===== src/rtl/fractcam_rule_loader.sv =====
// Read-modify-write loader for the FracTCAM group write port.
// Each single-rule update reads back its 7 sibling rows, merges the new rule and issues one 8-row write.
module fractcam_rule_loader #(
  parameter int ADDR_WIDTH = 10,
  parameter int DATA_WIDTH = 8
) (
  input  logic                    clk,
  input  logic                    rst,

  input  logic [ADDR_WIDTH-1:0]   req_addr,
  input  logic [DATA_WIDTH-1:0]   req_data,
  input  logic [DATA_WIDTH-1:0]   req_keep,
  input  logic                    req_valid,
  output logic                    req_ready,

  output logic [ADDR_WIDTH-1:0]   resp_addr,
  output logic                    resp_valid,
  input  logic                    resp_ready,

  output logic [ADDR_WIDTH-1:0]   m_wr_addr,
  output logic [DATA_WIDTH*8-1:0] m_wr_data,
  output logic [DATA_WIDTH*8-1:0] m_wr_keep,
  output logic                    m_wr_valid,
  input  logic                    m_wr_ready,

  output logic [ADDR_WIDTH-1:0]   m_rd_cmd_addr,
  output logic                    m_rd_cmd_valid,
  input  logic                    m_rd_cmd_ready,

  input  logic [DATA_WIDTH-1:0]   m_rd_rsp_data,
  input  logic [DATA_WIDTH-1:0]   m_rd_rsp_keep,
  input  logic                    m_rd_rsp_valid,
  output logic                    m_rd_rsp_ready
);

  typedef enum logic [2:0] {
    IDLE,
    RD_CMD,
    RD_RSP,
    WRITE,
    RESP
  } state_t;

  state_t                state_q, state_d;
  logic [ADDR_WIDTH-1:0] addr_q, addr_d;
  logic [2:0]            lane_q, lane_d;
  logic [2:0]            remain_q, remain_d;
  logic [DATA_WIDTH-1:0] lane_data_q [8];
  logic [DATA_WIDTH-1:0] lane_data_d [8];
  logic [DATA_WIDTH-1:0] lane_keep_q [8];
  logic [DATA_WIDTH-1:0] lane_keep_d [8];
  logic [2:0]            next_lane;

  // The target lane already holds the request, so the walk steps over it.
  always_comb begin
    next_lane = lane_q + 3'd1;
    if (next_lane == addr_q[2:0]) begin
      next_lane = lane_q + 3'd2;
    end
  end

  always_comb begin
    state_d     = state_q;
    addr_d      = addr_q;
    lane_d      = lane_q;
    remain_d    = remain_q;
    lane_data_d = lane_data_q;
    lane_keep_d = lane_keep_q;

    case (state_q)
      IDLE: begin
        if (req_valid) begin
          addr_d                       = req_addr;
          lane_data_d[req_addr[2:0]]   = req_data;
          lane_keep_d[req_addr[2:0]]   = req_keep;
          lane_d                       = (req_addr[2:0] == 3'd0) ? 3'd1 : 3'd0;
          remain_d                     = 3'd7;
          state_d                      = RD_CMD;
        end
      end
      RD_CMD: begin
        if (m_rd_cmd_ready) begin
          state_d = RD_RSP;
        end
      end
      RD_RSP: begin
        if (m_rd_rsp_valid) begin
          lane_data_d[lane_q] = m_rd_rsp_data;
          lane_keep_d[lane_q] = m_rd_rsp_keep;
          lane_d              = next_lane;
          remain_d            = remain_q - 3'd1;
          // Exit is decided by the remaining count, never by lane wrap-around.
          state_d             = (remain_q == 3'd1) ? WRITE : RD_CMD;
        end
      end
      WRITE: begin
        if (m_wr_ready) begin
          state_d = RESP;
        end
      end
      RESP: begin
        if (resp_ready) begin
          state_d = IDLE;
        end
      end
      default: begin
        state_d = IDLE;
      end
    endcase
  end

  always_ff @(posedge clk) begin
    if (rst) begin
      state_q  <= IDLE;
      addr_q   <= '0;
      lane_q   <= '0;
      remain_q <= '0;
      for (int i = 0; i < 8; i++) begin
        lane_data_q[i] <= '0;
        lane_keep_q[i] <= '0;
      end
    end else begin
      state_q     <= state_d;
      addr_q      <= addr_d;
      lane_q      <= lane_d;
      remain_q    <= remain_d;
      lane_data_q <= lane_data_d;
      lane_keep_q <= lane_keep_d;
    end
  end

  // Every output is a register or a decode of the state register.
  assign req_ready      = (state_q == IDLE);
  assign m_rd_cmd_valid = (state_q == RD_CMD);
  assign m_rd_rsp_ready = (state_q == RD_RSP);
  assign m_wr_valid     = (state_q == WRITE);
  assign resp_valid     = (state_q == RESP);

  assign resp_addr      = addr_q;
  assign m_wr_addr      = {addr_q[ADDR_WIDTH-1:3], 3'b000};
  assign m_rd_cmd_addr  = {addr_q[ADDR_WIDTH-1:3], lane_q};

  for (genvar g = 0; g < 8; g++) begin : g_pack
    assign m_wr_data[g*DATA_WIDTH +: DATA_WIDTH] = lane_data_q[g];
    assign m_wr_keep[g*DATA_WIDTH +: DATA_WIDTH] = lane_keep_q[g];
  end

endmodule

===== config.mk =====
export PLATFORM = asap7
export DESIGN_NAME = fractcam_rule_loader
export DESIGN_NICKNAME = d
export VERILOG_FILES = /design/src/rtl/fractcam_rule_loader.sv
export SDC_FILE = /design/constraint.sdc
export NUM_CORES = 1
export LEC_CHECK = 0
export BUFFER_PORTS_ARGS = -buffer_cell BUFx2_ASAP7_75t_R
export CORE_MARGIN = 1.5
export CORE_UTILIZATION = 45
export CORNER = TC
export DETAILED_ROUTE_END_ITERATION = 6
export HOLD_SLACK_MARGIN = 8.0
export PLACE_DENSITY = 0.7
export SLEW_MARGIN = 10
export SYNTH_ARGS = -nofsm -noshare
export SYNTH_HDL_FRONTEND = slang
export SYNTH_SLANG_ARGS = --single-unit

===== constraint.sdc =====
# times in ps, capacitances in fF
create_clock -name clk -period 400 [get_ports clk]
set_clock_uncertainty 5 [all_clocks]
set_input_delay 60 -clock clk [delete_from_list [all_inputs] [get_ports clk]]
set_output_delay 60 -clock clk [all_outputs]
set_load 3 [all_outputs]

===== asap7_excerpts/config.mk =====
# From asap7/config.mk (excerpt)
# A value set with ?= is a default, which the design's own settings replace.
export DONT_USE_CELLS          = *x1p*_ASAP7* *xp*_ASAP7*
export DONT_USE_CELLS          += SDF* ICG*
export MIN_ROUTING_LAYER       ?= M2
export MIN_CLK_ROUTING_LAYER   ?= M4
export MAX_ROUTING_LAYER       ?= M7

===== asap7_excerpts/tech.lef =====
# From asap7/lef/asap7_tech_1x_201209.lef (excerpt)
LAYER M2
  TYPE ROUTING ;
  DIRECTION HORIZONTAL ;
  WIDTH 0.018 ;
  PITCH 0.045 0.036 ;
END M2
LAYER M3
  TYPE ROUTING ;
  DIRECTION VERTICAL ;
  PITCH 0.036 ;
  WIDTH 0.018 ;
END M3
LAYER M4
  TYPE ROUTING ;
  DIRECTION HORIZONTAL ;
  PITCH 0.048 ;
  WIDTH 0.024 ;
END M4
LAYER M5
  TYPE ROUTING ;
  DIRECTION VERTICAL ;
  PITCH 0.048 ;
  WIDTH 0.024 ;
END M5
LAYER M6
  TYPE ROUTING ;
  DIRECTION HORIZONTAL ;
  PITCH 0.064 ;
  WIDTH 0.032 ;
END M6
LAYER M7
  TYPE ROUTING ;
  DIRECTION VERTICAL ;
  PITCH 0.064 ;
  WIDTH 0.032 ;
  TYPE ROUTING ;
  DIRECTION VERTICAL ;
END M7
# From asap7/lef/asap7sc7p5t_28_R_1x_220121a.lef (excerpt)
SITE asap7sc7p5t
  CLASS CORE ;
  SIZE 0.054 BY 0.270 ;
END asap7sc7p5t

===== asap7_excerpts/setRC.tcl =====
# From asap7/setRC.tcl (excerpt)
# Resistance in kohm and capacitance in fF, per um of wire. Final timing uses extracted values instead.
set_layer_rc -layer M2 -resistance 4.62311E-02 -capacitance 1.84542E-01
set_layer_rc -layer M3 -resistance 3.63251E-02 -capacitance 1.53955E-01
set_layer_rc -layer M4 -resistance 2.03083E-02 -capacitance 1.89434E-01
set_layer_rc -layer M5 -resistance 1.93005E-02 -capacitance 1.71593E-01
set_layer_rc -layer M6 -resistance 1.18619E-02 -capacitance 1.76146E-01
set_layer_rc -layer M7 -resistance 1.25311E-02 -capacitance 1.47030E-01
set_wire_rc -signal -resistance 3.23151E-02 -capacitance 1.73323E-01
set_wire_rc -clock -resistance 5.13971E-02 -capacitance 1.44549E-01

===== asap7_excerpts/cells.lib =====
/* An excerpt, not the whole library; the values are those that the flow read. Cells: for some kinds
   of gate, the type with the most instances after synthesis (run 1). It also covers part of the
   worst setup path after layout (run 1). Some of that path's arcs have their delay table, in full.
   The other tables are samples, cut to their first index points. Units and nominal conditions, the
   same in each file, are given once. Everything else is left out. */
/* asap7/lib/NLDM/asap7sc7p5t_AO_RVT_TT_nldm_211120.lib.gz */
library (asap7sc7p5t_AO_RVT_TT_nldm_211120) {
  delay_model : table_lookup;
  capacitive_load_unit (1,ff);
  leakage_power_unit : "1pW";
  time_unit : "1ps";
  voltage_unit : "1V";
  nom_temperature : 25;
  nom_voltage : 0.7;
  operating_conditions (PVT_0P7V_25C) {
    process : 1;
    temperature : 25;
    voltage : 0.7;
  }
  cell (AO32x1_ASAP7_75t_R) {
    area : 0.11664;
    leakage_power () {
      value : 118.948;
    }
    pin (Y) {
      direction : output;
      function : "(A1 * A2 * A3) + (B1 * B2)";
    }
    pin (A1) {
      direction : input;
      capacitance : 0.502399;
    }
    pin (A2) {
      direction : input;
      capacitance : 0.416872;
    }
    pin (A3) {
      direction : input;
      capacitance : 0.465327;
    }
    pin (B1) {
      direction : input;
      capacitance : 0.443051;
    }
    pin (B2) {
      direction : input;
      capacitance : 0.401133;
    }
  }
}
/* asap7/lib/NLDM/asap7sc7p5t_INVBUF_RVT_TT_nldm_220122.lib.gz */
library (asap7sc7p5t_INVBUF_RVT_TT_nldm_211120) {
  cell (INVx1_ASAP7_75t_R) {
    area : 0.04374;
    leakage_power () {
      value : 51.1588;
    }
    pin (Y) {
      direction : output;
      function : "!A";
    }
    pin (A) {
      direction : input;
      capacitance : 0.619928;
    }
  }
}
/* asap7/lib/NLDM/asap7sc7p5t_OA_RVT_TT_nldm_211120.lib.gz */
library (asap7sc7p5t_OA_RVT_TT_nldm_211120) {
  lu_table_template (delay_template_7x7_x1) {
    variable_1 : input_net_transition;
    variable_2 : total_output_net_capacitance;
  }
  cell (OA211x2_ASAP7_75t_R) {
    area : 0.11664;
    leakage_power () {
      value : 158.446;
    }
    pin (Y) {
      direction : output;
      function : "(A1 * B * C) + (A2 * B * C)";
      timing () {
        related_pin : "A2";
        timing_sense : positive_unate;
        timing_type : combinational;
        cell_fall (delay_template_7x7_x1) {
          index_1 ("5, 10, 20, 40, 80, 160, 320");
          index_2 ("1.44, 2.88, 5.76, 11.52, 23.04, 46.08, 92.16");
          values ( \
            "31.5578, 35.5282, 41.8861, 52.5695, 72.0952, 109.872, 184.95", \
            "32.887, 36.8456, 43.1907, 53.945, 73.4635, 111.245, 186.321", \
            "35.7935, 39.7477, 46.1009, 56.8596, 76.3913, 114.163, 189.254", \
            "42.454, 46.3592, 52.7151, 63.1819, 82.8913, 120.75, 195.743", \
            "53.2941, 57.3994, 63.9327, 74.7721, 94.315, 132.015, 206.982", \
            "68.507, 72.948, 79.8174, 90.9587, 110.754, 148.618, 223.711", \
            "90.3945, 95.163, 102.684, 114.278, 134.36, 172.45, 247.637" \
          );
        }
      }
    }
    pin (A1) {
      direction : input;
      capacitance : 0.488092;
    }
    pin (A2) {
      direction : input;
      capacitance : 0.516908;
    }
    pin (B) {
      direction : input;
      capacitance : 0.393812;
    }
    pin (C) {
      direction : input;
      capacitance : 0.404454;
    }
  }
}
/* asap7/lib/NLDM/asap7sc7p5t_SEQ_RVT_TT_nldm_220123.lib */
library (asap7sc7p5t_SEQ_RVT_TT_nldm_220123) {
  power_lut_template (passive_power_template_7x1) {
    variable_1 : input_transition_time;
  }
  cell (DFFHQNx1_ASAP7_75t_R) {
    area : 0.2916;
    leakage_power () {
      value : 229.737;
    }
    pin (QN) {
      direction : output;
      function : "IQN";
    }
    pin (CLK) {
      direction : input;
      capacitance : 0.474736;
      internal_power () {
        when : "(!D * !QN)";
        fall_power (passive_power_template_7x1) {
          index_1 ("5, 10, 20");
          values ( \
            "0.573837, 0.570405, 0.564506" \
          );
        }
      }
    }
    pin (D) {
      direction : input;
      capacitance : 0.558822;
    }
    ff (IQN,IQNN) {
      clocked_on : "CLK";
      next_state : "!D";
    }
  }
}
/* asap7/lib/NLDM/asap7sc7p5t_SIMPLE_RVT_TT_nldm_211120.lib.gz */
library (asap7sc7p5t_SIMPLE_RVT_TT_nldm_211120) {
  lu_table_template (delay_template_7x7_x1) {
    variable_1 : input_net_transition;
    variable_2 : total_output_net_capacitance;
  }
  cell (NOR2x2_ASAP7_75t_R) {
    area : 0.1458;
    pin (Y) {
      direction : output;
      function : "(!A * !B)";
      timing () {
        related_pin : "B";
        timing_sense : negative_unate;
        timing_type : combinational;
        cell_fall (delay_template_7x7_x1) {
          index_1 ("5, 10, 20, 40, 80, 160, 320");
          index_2 ("1.44, 2.88, 5.76, 11.52, 23.04, 46.08, 92.16");
          values ( \
            "7.57852, 10.0167, 14.8267, 24.2517, 43.0262, 80.4816, 155.398", \
            "9.17407, 11.6296, 16.5004, 25.9813, 44.7766, 82.1907, 157.094", \
            "11.8038, 14.945, 20.0166, 29.4381, 48.2054, 85.619, 160.568", \
            "15.4181, 19.7415, 26.3428, 36.6075, 55.2911, 92.6431, 167.442", \
            "20.3562, 26.1443, 35.2838, 48.8873, 69.9344, 107.437, 181.927", \
            "27.1927, 35.0518, 47.4939, 66.1956, 94.2054, 136.107, 210.979", \
            "36.7279, 47.3142, 63.9741, 89.743, 127.333, 184.934, 269.099" \
          );
        }
      }
    }
    pin (A) {
      direction : input;
      capacitance : 1.93079;
    }
    pin (B) {
      direction : input;
      capacitance : 2.05083;
    }
  }
}

==> After elaboration in Yosys (flattened, before gate mapping) <==
Cells that the tools add are included.
{ "word_totals": {"regBits": 147, "out_inout_bits": 163, "in_bits": 49, "elab_cells": 77} }
{ "classes": {"n_mux": 29, "eq_ne": 11, "n_reduce_logical": 8, "n_bitwise": 2, "add_sub_neg": 3, "n_lt_le_gt_ge": 4} }
{ "ops": {"columns": ["cell", "n"], "rows": [
  ["64-bit bitwise mux", 4],
  ["64-bit 2-to-1 mux", 4],
  ["64-bit one-hot mux with 2 select lines", 2],
  ["8-bit demux with 3-bit select", 2],
  ["3-bit 2-to-1 mux", 10],
  ["8-bit 2-to-1 mux", 2],
  ["3-bit one-hot mux with 5 select lines", 1],
  ["3-bit one-hot mux with 2 select lines", 2],
  ["4-bit >= comparator, second input constant", 2],
  ["4-bit by 1-bit < comparator with 1-bit output, second input constant", 2],
  ["3-bit NOT with 4-bit output", 2],
  ["3-bit by 1-bit == test with 1-bit output, second input constant", 2],
  ["3-bit by 2-bit == test with 1-bit output, second input constant", 2],
  ["3-bit logical NOT", 2],
  ["2-bit by 1-bit != test with 1-bit output, second input constant", 3],
  ["5-bit AND reduction", 1],
  ["2-bit != test, second input constant", 2],
  ["3-bit by 1-bit adder with 3-bit output, second input constant", 1],
  ["3-bit by 2-bit adder with 3-bit output, second input constant", 1],
  ["3-bit == test", 1],
  ["3-bit == test, second input constant", 1],
  ["3-bit AND reduction", 1],
  ["3-bit by 1-bit subtractor with 3-bit output, second input constant", 1],
  ["1-bit logical AND", 2],
  ["other kinds (4)", 4]
]} }

==> Logic depth before layout (Yosys ltp) <==
Gate-level depths: netlist (run 1).
{ "logic_depth": {"ltp_word": 8, "mapped_depth": 8, "mapped_depth_nobuf": 5} }

==> Least setup slack after synthesis (run 1) <==
Ideal clock, no wire load.
{ "synth_path": {"kind": "register to register", "startpoint": "register state_q[1]", "endpoint": "register lane_data_q (netlist bit m_wr_data[54])", "setup_time_ps": 20.1, "path_slack_ps": 100.5, "t_arrival_ps": 274.4, "period_less_slack_ps": 299.5, "stages_incl_launch_ff": 9, "n_path_buf": 3, "t_required_ps": 374.9, "path_cell_list": "DFFHQNx1 > INVx3 > BUFx6f > AND3x1 > BUFx6f > AND3x1 > BUFx3 > AO32x1 > OA211x2"} }
{ "synth_between": {"elab_chain_cells": 3, "word_cells_on_any_way": 7, "cone_classes": "eq/ne (3); mux (1); reduce/logical (3)"} }
{ "synth_rtl": {"columns": ["item", "line_no", "rtl"], "rows": [
  ["start: declaration", "44", "state_t state_q, state_d;"],
  ["start signal: assignment", "123", "state_q <= state_d;"],
  ["3-bit by 2-bit == test with 1-bit output or 3-bit logical NOT (tied branches)", "70", "case (state_q)"],
  ["2-bit != test (no line) or 2-bit nonzero test (tied branches)", null, null],
  ["3-bit AND reduction (no line)", null, null],
  ["end signal: assignment", "127", "lane_data_q <= lane_data_d;"],
  ["end: declaration", "48", "logic [DATA_WIDTH-1:0] lane_data_q [8];"]
]} }
Parallel ways exist; a longest one is shown, timed or not.
A chain may end at the register's enable or synchronous reset.

==> Worst setup path after layout (run 1) <==
{ "layout_path": {"startpoint": "register state_q[2]", "endpoint": "register lane_data_q (netlist bit m_wr_data[57])"} }
The elaborated chain is that of the path after synthesis.

==> The excerpt's cells in the synthesized netlist (run 1) <==
{ "synth_cell_usage": {"columns": ["cell", "n", "area_um2"], "rows": [
  ["INVx1", 148, 6.474],
  ["DFFHQNx1", 147, 42.865],
  ["OA211x2", 143, 16.680],
  ["AO32x1", 116, 13.530],
  ["NOR2x2", 2, 0.292],
  ["types not in the excerpt (31)", 361, 34.380],
  ["total", 917, 114.220]
]} }

==> Slew, load and delay along the final worst setup path (run 1) <==
Loads are pin plus wire capacitance. Wire resistance can move a delay away from a plain table lookup.
{ "layout_launch": {"kind": "register to register", "launch_clk_at_ps": 86.0} }
{ "layout_path_arcs": {"columns": ["cell", "arc", "edges", "wire_delay_in_ps", "input_transition_ps", "load_cap_fF", "arc_delay_ps", "out_arrival_ps"], "rows": [
  ["DFFHQNx1", "CLK -> QN", "rise -> rise", 0.0, 17.4, 8.20, 86.9, 173.0],
  ["NAND2x2", "B -> Y", "rise -> fall", 0.5, 84.1, 8.66, 36.8, 210.3],
  ["OA211x2", "A2 -> Y", "fall -> fall", 1.2, 49.4, 9.85, 61.5, 273.0],
  ["AOI21x1", "B -> Y", "fall -> rise", 2.7, 47.7, 12.05, 67.6, 343.3],
  ["NOR2x2", "B -> Y", "rise -> fall", 1.2, 116.3, 10.32, 52.5, 397.0],
  ["OA211x2", "A2 -> Y", "fall -> fall", 1.8, 66.4, 0.78, 47.8, 446.6]
]} }
{ "layout_path_end": {"t_arrival_ps": 446.6, "t_required_ps": 472.7, "path_slack_ps": 26.1} }

==> results of run 1 <==
==> metal layers <==
metal,track usage (%),wire length (um),part of all wire (%)
M2,23.63,1149,34
M3,20.44,1525,46
M4,4.267,474,14
M5,3.905,195,5.8
M6,0,0,0
M7,0,0,0
==> through the flow <==
step / hold WS, ps / worst slack, ps / area, um^2
floorplan: 49.71 / 100.5 / 114.3
global placement: 67.36 / 41.89 / 125.5
detailed placement: 68.21 / 38.12 / 125.5
CTS: 8.087 / 33.43 / 132.2
global route: 10.13 / 13.30 / 132.3
finish: 10.57 / 26.11 / 132.3
==> flip-flops by register name, summed over array words and instances, names as in the netlist <==
signal / cells
m_wr_data: 64
m_wr_keep: 64
resp_addr: 10
lane_q: 3
remain_q: 3
state_q: 3
==> cell usage after synthesis <==
| cell | count | area (um^2) |
|---|---|---|
| INVx1 | 148 | 6.474 |
| DFFHQNx1 | 147 | 42.87 |
| OA211x2 | 143 | 16.68 |
| AO32x1 | 116 | 13.53 |
| AO21x1 | 94 | 8.223 |
| BUFx2 | 85 | 6.197 |
| NAND2x1 | 39 | 3.412 |
| OR3x1 | 23 | 2.012 |
| AO33x2 | 16 | 2.333 |
| BUFx3 | 15 | 1.312 |
| AND3x1 | 14 | 1.225 |
| AND2x2 | 8 | 0.6998 |
| OA21x2 | 8 | 0.8165 |
| BUFx4f | 7 | 0.8165 |
| BUFx6f | 7 | 1.021 |
| NAND2x2 | 6 | 0.8748 |
| AOI21x1 | 5 | 0.5832 |
| AO211x2 | 3 | 0.6998 |
| OR2x2 | 3 | 0.2624 |
| XOR2x2 | 3 | 0.4811 |
| AND2x4 | 2 | 0.2916 |
| AND4x1 | 2 | 0.2041 |
| AND5x2 | 2 | 0.5832 |
| AOI211x1 | 2 | 0.3499 |
| INVx2 | 2 | 0.1166 |
| INVx3 | 2 | 0.1458 |
| NOR2x1 | 2 | 0.1750 |
| NOR2x2 | 2 | 0.2916 |
| OAI22x1 | 2 | 0.2916 |
| OR4x1 | 2 | 0.2041 |
| OR5x1 | 2 | 0.2333 |
| AND3x4 | 1 | 0.2041 |
| AO31x2 | 1 | 0.2333 |
| OA31x2 | 1 | 0.2187 |
| OAI21x1 | 1 | 0.1166 |
| TIELOx1 | 1 | 0.04374 |
==> critical path: stages, from the launching register on <==
cell and delay (ps):
DFFHQNx1 87, NAND2x2 37, OA211x2 62, AOI21x1 68
NOR2x2 52, OA211x2 48
==> worst max-delay path by stage <==
| stage | start | endpoint | slack, ps | cells past startpoint |
|---|---|---|---|---|
| after detailed placement | req_addr[1] | m_wr_data[62] | 38 | 6 |
| after global routing | state_q[2] | m_wr_data[58] | 13 | 5 |
| after floorplan | state_q[1] | m_wr_data[54] | 100 | 8 |
| final | state_q[2] | m_wr_data[57] | 26 | 5 |
| after CTS | state_q[2] | m_rd_cmd_valid | 33 | 4 |
| after global placement | req_addr[1] | m_wr_data[59] | 42 | 6 |
==> cells by family after synthesis <==
| kind of cell | Yosys count |
|---|---|
| AND/OR/NAND/NOR | 108 |
| other | 1 |
| buffers and inverters | 266 |
| flip-flops | 147 |
| AO/OA/AOI/OAI | 392 |
| XOR/XNOR | 3 |
==> report_power, final <==
group / internal (W) / switching [W]
sequential: 0.000541 / 0.0000348
combinational: 0.000258 / 0.000374
clock: 0.000254 / 0.000203
==> final cells by class <==
cell class	instances	area, um^2	area share, %
multi-input cells	503	55.23	41.74
flip-flops and latches	147	42.87	32.40
well taps	116	3.383	2.556
clock buffers	20	4.447	3.361
repair buffers	238	17.82	13.47
clock inverters	11	1.677	1.267
tie cells	3	0.1312	0.09917
inverters	152	6.765	5.113
==> results.sh, run 1 <==
export IMPL_worstReg2RegStart="state_q[2]"
export IMPL_antennaDiodeCount=0
export IMPL_grt_max_degree=98
export IMPL_gp_congestion=0.5821
export IMPL_via_per_inst=8.512
export IMPL_holdBufCountCts=9
export IMPL_coreArea_um2=248.6
export IMPL_drv_slew=0
export IMPL_finalSetupTns_ps=0
export IMPL_grt_pass1_wl_um=4898
export IMPL_cp_end_kind="flop"
export IMPL_synth_cells=917
export IMPL_reg2reg_depth=5
export IMPL_grt_ovfl_total=0
export IMPL_rrSetupSlack_ps=26
export IMPL_h_tree_depth=4
export IMPL_worstHoldStart="m_rd_cmd_ready"
export IMPL_final_cell_mix="BUFx2, INVx1, DFFHQNx1, OA211x2, AO32x1"
export IMPL_synthAdderAreaFrac_pct=0
export IMPL_p_total_w=0.001665
export IMPL_ys_seq_area_share_pct=37.53
export IMPL_die_x_um=18.93
export IMPL_min_to="state_q[0]"
export IMPL_dp_cells=1149
export IMPL_final_util_pct=53.22
export IMPL_worst_slew_pin_slew_ps=143.9
export IMPL_antenna_left=0
export IMPL_numPortBuffers=208
export IMPL_finalHoldViolCount=0
export IMPL_synth_compound_area_share_pct=38.59
export IMPL_critPathKind="flop to flop"
export IMPL_yosys_area_share_simple_pct=9.344
export IMPL_dieHeight_um=18.93
export IMPL_status="complete, no violations"
export IMPL_floorplan_io_pins=212
export IMPL_hold_depth=4
export IMPL_fillers=1350
export IMPL_r2r_end="m_wr_data[57]"
export IMPL_grt_use_total_pct=10.66
export IMPL_syn2layout_area_growth_pct=15.84
export IMPL_path_clk_slew_ps=17
export IMPL_clockBufferDepth=2
export IMPL_cts_tree="done"
export IMPL_ys_ff_latch=147
export IMPL_synth_area_um2=114.2
export IMPL_critPathMaxFanout=17
export IMPL_rsz0062_at_grt="no"
export IMPL_post_route_period_util_pct=93.47
export IMPL_synth_cell_types=36
export IMPL_cts_buffers=17
export IMPL_final_cell_count_no_fill=1190
export IMPL_wirelength_um=3345
export IMPL_cap_violations=0
export IMPL_critPathArrivalTime_ps=447
export IMPL_avgSynthCellArea_um2=0.1246
export IMPL_hp_class="input pin to flop"
export IMPL_rows=58
export IMPL_synth_comb_area_leader="compound AO/OA/AOI/OAI gates"
export IMPL_fmax_ghz=2.675
export IMPL_die_area_um2=358.4
export IMPL_synth_xor_area_share_pct=0.4212
export IMPL_finalSetupViolations=0
export IMPL_start_util_pct=45.94
export IMPL_drive_gt1_share_pct=44.04
export IMPL_p_leak_nw=131.5
export IMPL_ir_drop_v=0.003853
export IMPL_yosys_warnings=1
export IMPL_start_kind="flop"
export IMPL_post_cts_resized=0
export IMPL_vias=10130
export IMPL_final_nets=1111
export IMPL_clk_latency_ps=86
export IMPL_cts_root_buf="BUFx4"
export IMPL_grt_pass1_vias=8731
export IMPL_final_common_cell="BUFx2"
export IMPL_drtPass1Iterations=4
export IMPL_drc_errors=0
export IMPL_drt_iter0_markers=351
export IMPL_cts_sinks=147
export IMPL_min_period_ps=373.9
export IMPL_required_ps=473
export IMPL_max_slew_margin_rel_pct=55.04
export IMPL_dp_hpwl_um=2301
export IMPL_post_drt_wl_per_cell_um=2.811
export IMPL_power_per_cell_area_nw_per_um2=12590
export IMPL_cts_setup_buffers=0
Note: power is estimated with default switching activity, not from simulation.
==> run 2: changes to the inputs <==
--- a/config.mk
+++ b/config.mk
@@ -6,12 +6,13 @@
 export NUM_CORES = 1
 export LEC_CHECK = 0
 export BUFFER_PORTS_ARGS = -buffer_cell BUFx2_ASAP7_75t_R
+export CORE_ASPECT_RATIO = 1.5
 export CORE_MARGIN = 1.5
 export CORE_UTILIZATION = 45
 export CORNER = TC
 export DETAILED_ROUTE_END_ITERATION = 6
 export HOLD_SLACK_MARGIN = 8.0
-export PLACE_DENSITY = 0.7
+export PLACE_DENSITY = 0.72
 export SLEW_MARGIN = 10
 export SYNTH_ARGS = -nofsm -noshare
 export SYNTH_HDL_FRONTEND = slang
==> constraint.sdc (replaced) <==
# times in ps, capacitances in fF
create_clock -name clk -period 320 [get_ports clk]
set_clock_uncertainty 5 [all_clocks]
set_input_delay 48 -clock clk [delete_from_list [all_inputs] [get_ports clk]]
set_output_delay 48 -clock clk [all_outputs]
set_load 3 [all_outputs]
==> results.sh, run 2 (synthesis results as in run 1) <==
export IMPL_status="complete, no violations"
export IMPL_cts_tree="done"
export IMPL_die_area_um2=360.4
export IMPL_via_per_inst=8.235
export IMPL_dr_wl_m4_um=489
export IMPL_power_per_cell_area_nw_per_um2=15990
export IMPL_grt_ovfl_total=0
export IMPL_cp_slowest_stage_delay_ps=74
export IMPL_worst_slew_pin_slew_ps=108.8
export IMPL_ir_drop_v=0.004715
export IMPL_cap_violations=0
export IMPL_cts_buffers=17
export IMPL_fin_area_um2=138.9
export IMPL_grt_pass1_vias=9252
export IMPL_internal_power_w=0.001452
export IMPL_required_ps=267
export IMPL_die_x_um=16.01
export IMPL_critPathArrivalTime_ps=266
export IMPL_drtPass1Iterations=4
export IMPL_p_sw_share_pct=34.63
export IMPL_power_switching_w=0.0007691
export IMPL_path_clk_slew_ps=19
export IMPL_start_util_pct=45.97
export IMPL_finalHoldViolCount=0
export IMPL_cts_sinks=147
export IMPL_grt_pass1_wl_um=5181
export IMPL_max_slew_margin_rel_pct=66.01
export IMPL_coreArea_um2=248.4
export IMPL_hp_class="input pin to flop"
export IMPL_min_period_ps=319.5
export IMPL_grt_max_degree=52
export IMPL_gp_congestion=0.5760
export IMPL_comb_power_share_pct=39.3
export IMPL_clk_latency_ps=88
export IMPL_drt_iter0_markers=419
export IMPL_numPortBuffers=208
export IMPL_syn2layout_area_growth_pct=21.61
export IMPL_final_cell_mix="BUFx2, INVx1, DFFHQNx1, OA211x2, AO32x1"
export IMPL_power_frac_seq_pct=32.4
export IMPL_finalSetupTns_ps=0
export IMPL_wirelength_um=3522
export IMPL_h_tree_depth=4
export IMPL_cts_root_buf="BUFx4"
export IMPL_critPathKind="flop to primary output"
export IMPL_p_leak_nw=141.8
export IMPL_finalSetupViolations=0
export IMPL_rows=71
export IMPL_floorplan_io_pins=212
export IMPL_cp_end_kind="primary output"
export IMPL_regArea_um2=42.89
export IMPL_clockPowerShare_pct=28.3
export IMPL_multiInputGateArea_um2=55.45
export IMPL_dp_hpwl_um=2494
export IMPL_clockBufferDepth=2
export IMPL_grt_use_total_pct=11.28
export IMPL_rsz0062_at_grt="yes"
export IMPL_path_cells="INVx3, BUFx6f, OR3x1, INVx1, BUFx3"
export IMPL_drive_gt1_share_pct=47.11
export IMPL_placed_area_um2=128.7
export IMPL_wl_m2_um=1119
export IMPL_fmax_ghz=3.130
export IMPL_vias=10430
export IMPL_drv_slew=0
export IMPL_slowest_stage="DFFHQNx2"
export IMPL_final_nets=1161
export IMPL_antennaDiodeCount=0
export IMPL_start_kind="flop"
export IMPL_post_route_period_util_pct=99.84
export IMPL_antenna_left=0
export IMPL_fillers=1357
export IMPL_wl_m3_um=1755
export IMPL_critPathMaxFanout=7
export IMPL_dieHeight_um=22.51
export IMPL_final_util_pct=55.91
export IMPL_drc_errors=0
export IMPL_post_drt_wl_per_cell_um=2.780
export IMPL_final_common_cell="BUFx2"
==> run 2: cell count changes in the layout (fill, tap and decap cells not counted), moves of 2 or more <==
| cell | change |
|---|---|
| BUFx3 | +22 |
| BUFx2 | +13 |
| BUFx6f | +13 |
| AND3x1 | -3 |
| AND3x2 | +3 |
| BUFx24 | +2 |
| DFFHQNx1 | -2 |
| DFFHQNx2 | +2 |
| INVx8 | -2 |
==> run 2: path summary, 6_finish.rpt <==
path             startpoint        endpoint  slack (ps)  cells after the start
max              state_q[1]  m_rd_cmd_valid         0.5                      5
min          m_rd_cmd_ready      state_q[2]          15                      5
max reg2reg      state_q[1]   m_wr_keep[30]           9                      8
min reg2reg     remain_q[2]     remain_q[2]          69                      2
==> run 2: critical path, delay by kind of cell, from the launching register on <==
family        cells  cell delay (ps)
simple gates      1               33
buf+inv           4               72
flops             1               74
==> run 2: per-layer routing <==
| metal | GRT usage, % | part of all wire, % | vias to the layer above |
|---|---|---|---|
| M1 | - | - | 3765 |
| M5 | 3.250 | 4.2 | 4 |
| M4 | 4.279 | 14 | 161 |
| M3 | 23.78 | 50 | 1001 |
| M2 | 23.15 | 32 | 5499 |
| M7 | 0.2976 | 0.23 | - |
| M6 | 0 | 0 | 4 |
==> run 2: cell type report <==
class | instances | share of cell area [%]
multi-input combinational | 504 | 39.92
sequential | 147 | 30.88
timing repair buffer | 287 | 16.45
inverter | 152 | 4.881
clock buffer | 24 | 4.062
tap | 142 | 2.981
clock inverter | 8 | 0.7348
tie | 3 | 0.09447
==> run 2: power groups by stage <==
stage | clock network [W] | registers, W | logic [W]
after floorplan | 0 | 0.000731 | 0.000657
after global placement | 0 | 0.000738 | 0.000807
after detailed placement | 0 | 0.000739 | 0.000811
after CTS | 0.000632 | 0.000719 | 0.000842
after global routing | 0.000647 | 0.000722 | 0.000910
final | 0.000629 | 0.000719 | 0.000873
==> run 2: per-stage QoR <==
stage | setup WS, ps | total power [W] | cells | hold slack [ps]
2_1_floorplan | 20.50 | 0.001388 | 919 | 37.71
4_1_cts | -6.101 | 0.002193 | 1260 | 8.916
3_5_place_dp | 10.22 | 0.001550 | 1198 | 65.22
5_1_grt | -10.68 | 0.002278 | 1267 | 11.67
3_3_place_gp | 15.24 | 0.001545 | 1198 | 65.53
6_report | 0.5204 | 0.002221 | 1267 | 15.15
==> run 2: what timing repair did <==
item / in CTS / in global routing
gates resized for setup: 8 / 9
setup buffers: 6 / 6
gates cloned: 0 / 1
endpoints found under the hold margin: 11 / 0
pin swaps: 2 / 4
hold buffers: 24 / 0
endpoints found under the setup margin: 5 / 73
==> run 3: changes to the inputs <==
--- a/config.mk
+++ b/config.mk
@@ -13,7 +13,7 @@
 export DETAILED_ROUTE_END_ITERATION = 6
 export HOLD_SLACK_MARGIN = 8.0
 export PLACE_DENSITY = 0.72
-export SLEW_MARGIN = 10
+export SLEW_MARGIN = 15
 export SYNTH_ARGS = -nofsm -noshare
 export SYNTH_HDL_FRONTEND = slang
 export SYNTH_SLANG_ARGS = --single-unit
==> constraint.sdc (replaced) <==
# times in ps, capacitances in fF
create_clock -name clk -period 280 [get_ports clk]
set_clock_uncertainty 5 [all_clocks]
set_input_delay 42 -clock clk [delete_from_list [all_inputs] [get_ports clk]]
set_output_delay 42 -clock clk [all_outputs]
set_load 3 [all_outputs]
==> results.sh, run 3 (synthesis results as in run 1) <==
export IMPL_cp_common_cell="BUFx6f"
export IMPL_cp_end_kind="primary output"
export IMPL_regArea_um2=42.88
export IMPL_p_leak_nw=162.3
export IMPL_rsz0062_at_grt="yes"
export IMPL_final_nets=1236
export IMPL_path_cells="BUFx6f, INVx4, BUFx6f, OR3x1, INVx1, BUFx3"
export IMPL_hold_depth=5
export IMPL_min_period_ps=311.2
export IMPL_status="finished, violations left"
export IMPL_finalWorstSetupSlack_ps=-31.18
export IMPL_grt_max_degree=75
export IMPL_antennaDiodeCount=0
export IMPL_finalSetupTns_ps=-1865
export IMPL_post_drt_wl_per_cell_um=2.817
export IMPL_required_ps=233
export IMPL_cpLargestDelayFamily="buffers and inverters"
export IMPL_path_buf_inv=5
export IMPL_h_tree_depth=4
export IMPL_cts_sinks=147
export IMPL_start_kind="flop"
export IMPL_cp_slowest_stage_delay_ps=58
export IMPL_drtPass1Iterations=4
export IMPL_drive_gt1_share_pct=51.50
export IMPL_wirelength_um=3781
export IMPL_grt_pass1_vias=9240
export IMPL_slowest_stage="DFFHQNx1"
export IMPL_ir_drop_v=0.005606
export IMPL_fmax_ghz=3.214
export IMPL_finalHoldViolCount=0
export IMPL_die_area_um2=360.4
export IMPL_rows=71
export IMPL_drt_iter0_markers=532
export IMPL_worst_slew_pin_slew_ps=120.1
export IMPL_critPathKind="flop to primary output"
export IMPL_critPathMaxFanout=5
export IMPL_drc_errors=0
export IMPL_grt_ovfl_total=0
export IMPL_r2r_end="m_wr_data[49]"
export IMPL_gp_congestion=0.5647
export IMPL_dr_wl_m4_um=533
export IMPL_path_clk_slew_ps=17
export IMPL_drv_slew=0
export IMPL_post_route_period_util_pct=111.1
export IMPL_dp_hpwl_um=2523
export IMPL_worstHoldStart="m_rd_cmd_ready"
export IMPL_min_to="state_q[0]"
export IMPL_syn2layout_area_growth_pct=31.29
export IMPL_final_common_cell="BUFx2"
export IMPL_grt_use_total_pct=11.41
export IMPL_antenna_left=0
export IMPL_dieHeight_um=22.51
export IMPL_holdWs_ps=9.054
export IMPL_cts_root_buf="BUFx4"
export IMPL_vias=10950
export IMPL_power_per_cell_area_nw_per_um2=18760
export IMPL_via_per_inst=8.156
export IMPL_hp_class="input pin to flop"
export IMPL_coreArea_um2=248.4
export IMPL_wl_m2_um=1157
export IMPL_floorplan_io_pins=212
export IMPL_die_x_um=16.01
export IMPL_reg2reg_depth=10
export IMPL_violations="setup timing"
export IMPL_fillers=1267
export IMPL_cap_violations=0
export IMPL_clockBufferDepth=2
export IMPL_start_util_pct=45.97
export IMPL_max_slew_margin_rel_pct=62.47
export IMPL_critPathArrivalTime_ps=264
export IMPL_multiInputGateArea_um2=56.99
export IMPL_rrSetupSlack_ps=-29
export IMPL_finalSetupViolations=134
export IMPL_clk_latency_ps=87
export IMPL_wl_m3_um=1921
export IMPL_cts_tree="done"
export IMPL_grt_pass1_wl_um=5206
export IMPL_final_cell_mix="BUFx2, INVx1, DFFHQNx1, OA211x2, AO32x1"
export IMPL_cts_buffers=17
export IMPL_worstReg2RegStart="state_q[1]"
export IMPL_numPortBuffers=208
run 3: timing repair:
action | CTS | global route
gates cloned | 4 | 20
hold endpoints to repair | 14 | 0
gates resized for setup | 41 | 75
hold buffers | 26 | 0
pin swaps | 43 | 93
setup buffers | 21 | 26
endpoints found under the setup margin | 6 | 136
run 3: worst min-delay path, delay by kind of cell:
family	cells	cell delay (ps)
AOI/OAI and AO/OA	2	26
buffers and inverters	2	33
and+or+nand+nor	1	12
run 3: layout make-up:
class | instances | share of cell area [%]
tie cells | 3 | 0.08751
multi-input cells | 508 | 38.01
clock inverters | 5 | 0.3111
repair buffers | 358 | 21.71
inverters | 152 | 4.541
flip-flops and latches | 147 | 28.60
well taps | 142 | 2.761
clock buffers | 27 | 3.986
run 3: per-stage QoR:
step	utilization, %	cell area (um^2)	power, W	std cells	worst slack (ps)
final	60.36	150.0	0.002813	1342	-31.18
after floorplan	-	115.1	0.001598	919	-3.315
after global routing	60.36	150.0	0.002876	1342	-41.32
after global placement	52.82	131.2	0.001817	1218	2.636
after CTS	57.63	143.2	0.002642	1299	-29.99
after detailed placement	52.82	131.2	0.001821	1218	0.3006
run 3: layer usage:
| layer | GRT usage, % | share of wire (%) | up-vias |
|---|---|---|---|
| M4 | 4.794 | 14 | 189 |
| M2 | 22.89 | 31 | 5729 |
| M6 | 0 | 0.24 | 0 |
| M1 | - | - | 3919 |
| M3 | 24.28 | 51 | 1095 |
| M7 | 0 | 0 | - |
| M5 | 3.328 | 4.2 | 14 |
run 3: report_power, final:
group / switching (W) / internal (W) / total [W] / leakage [nW]
registers: 0.0000458 / 0.000775 / 0.000821 / 32.5
logic: 0.000640 / 0.000630 / 0.00127 / 120
clock network: 0.000264 / 0.000458 / 0.000723 / 9.65
total: 0.000950 / 0.00186 / 0.00281 / 162
run 3: how the worst max path moves through the flow:
stage | from | to | cells after the start
final | state_q[2] | m_rd_cmd_valid | 6
after global routing | state_q[2] | m_rd_cmd_valid | 6
after CTS | state_q[2] | m_rd_cmd_valid | 6
after detailed placement | state_q[1] | m_wr_keep[16] | 6
after global placement | state_q[1] | m_wr_keep[9] | 6
after floorplan | state_q[0] | m_wr_data[20] | 8
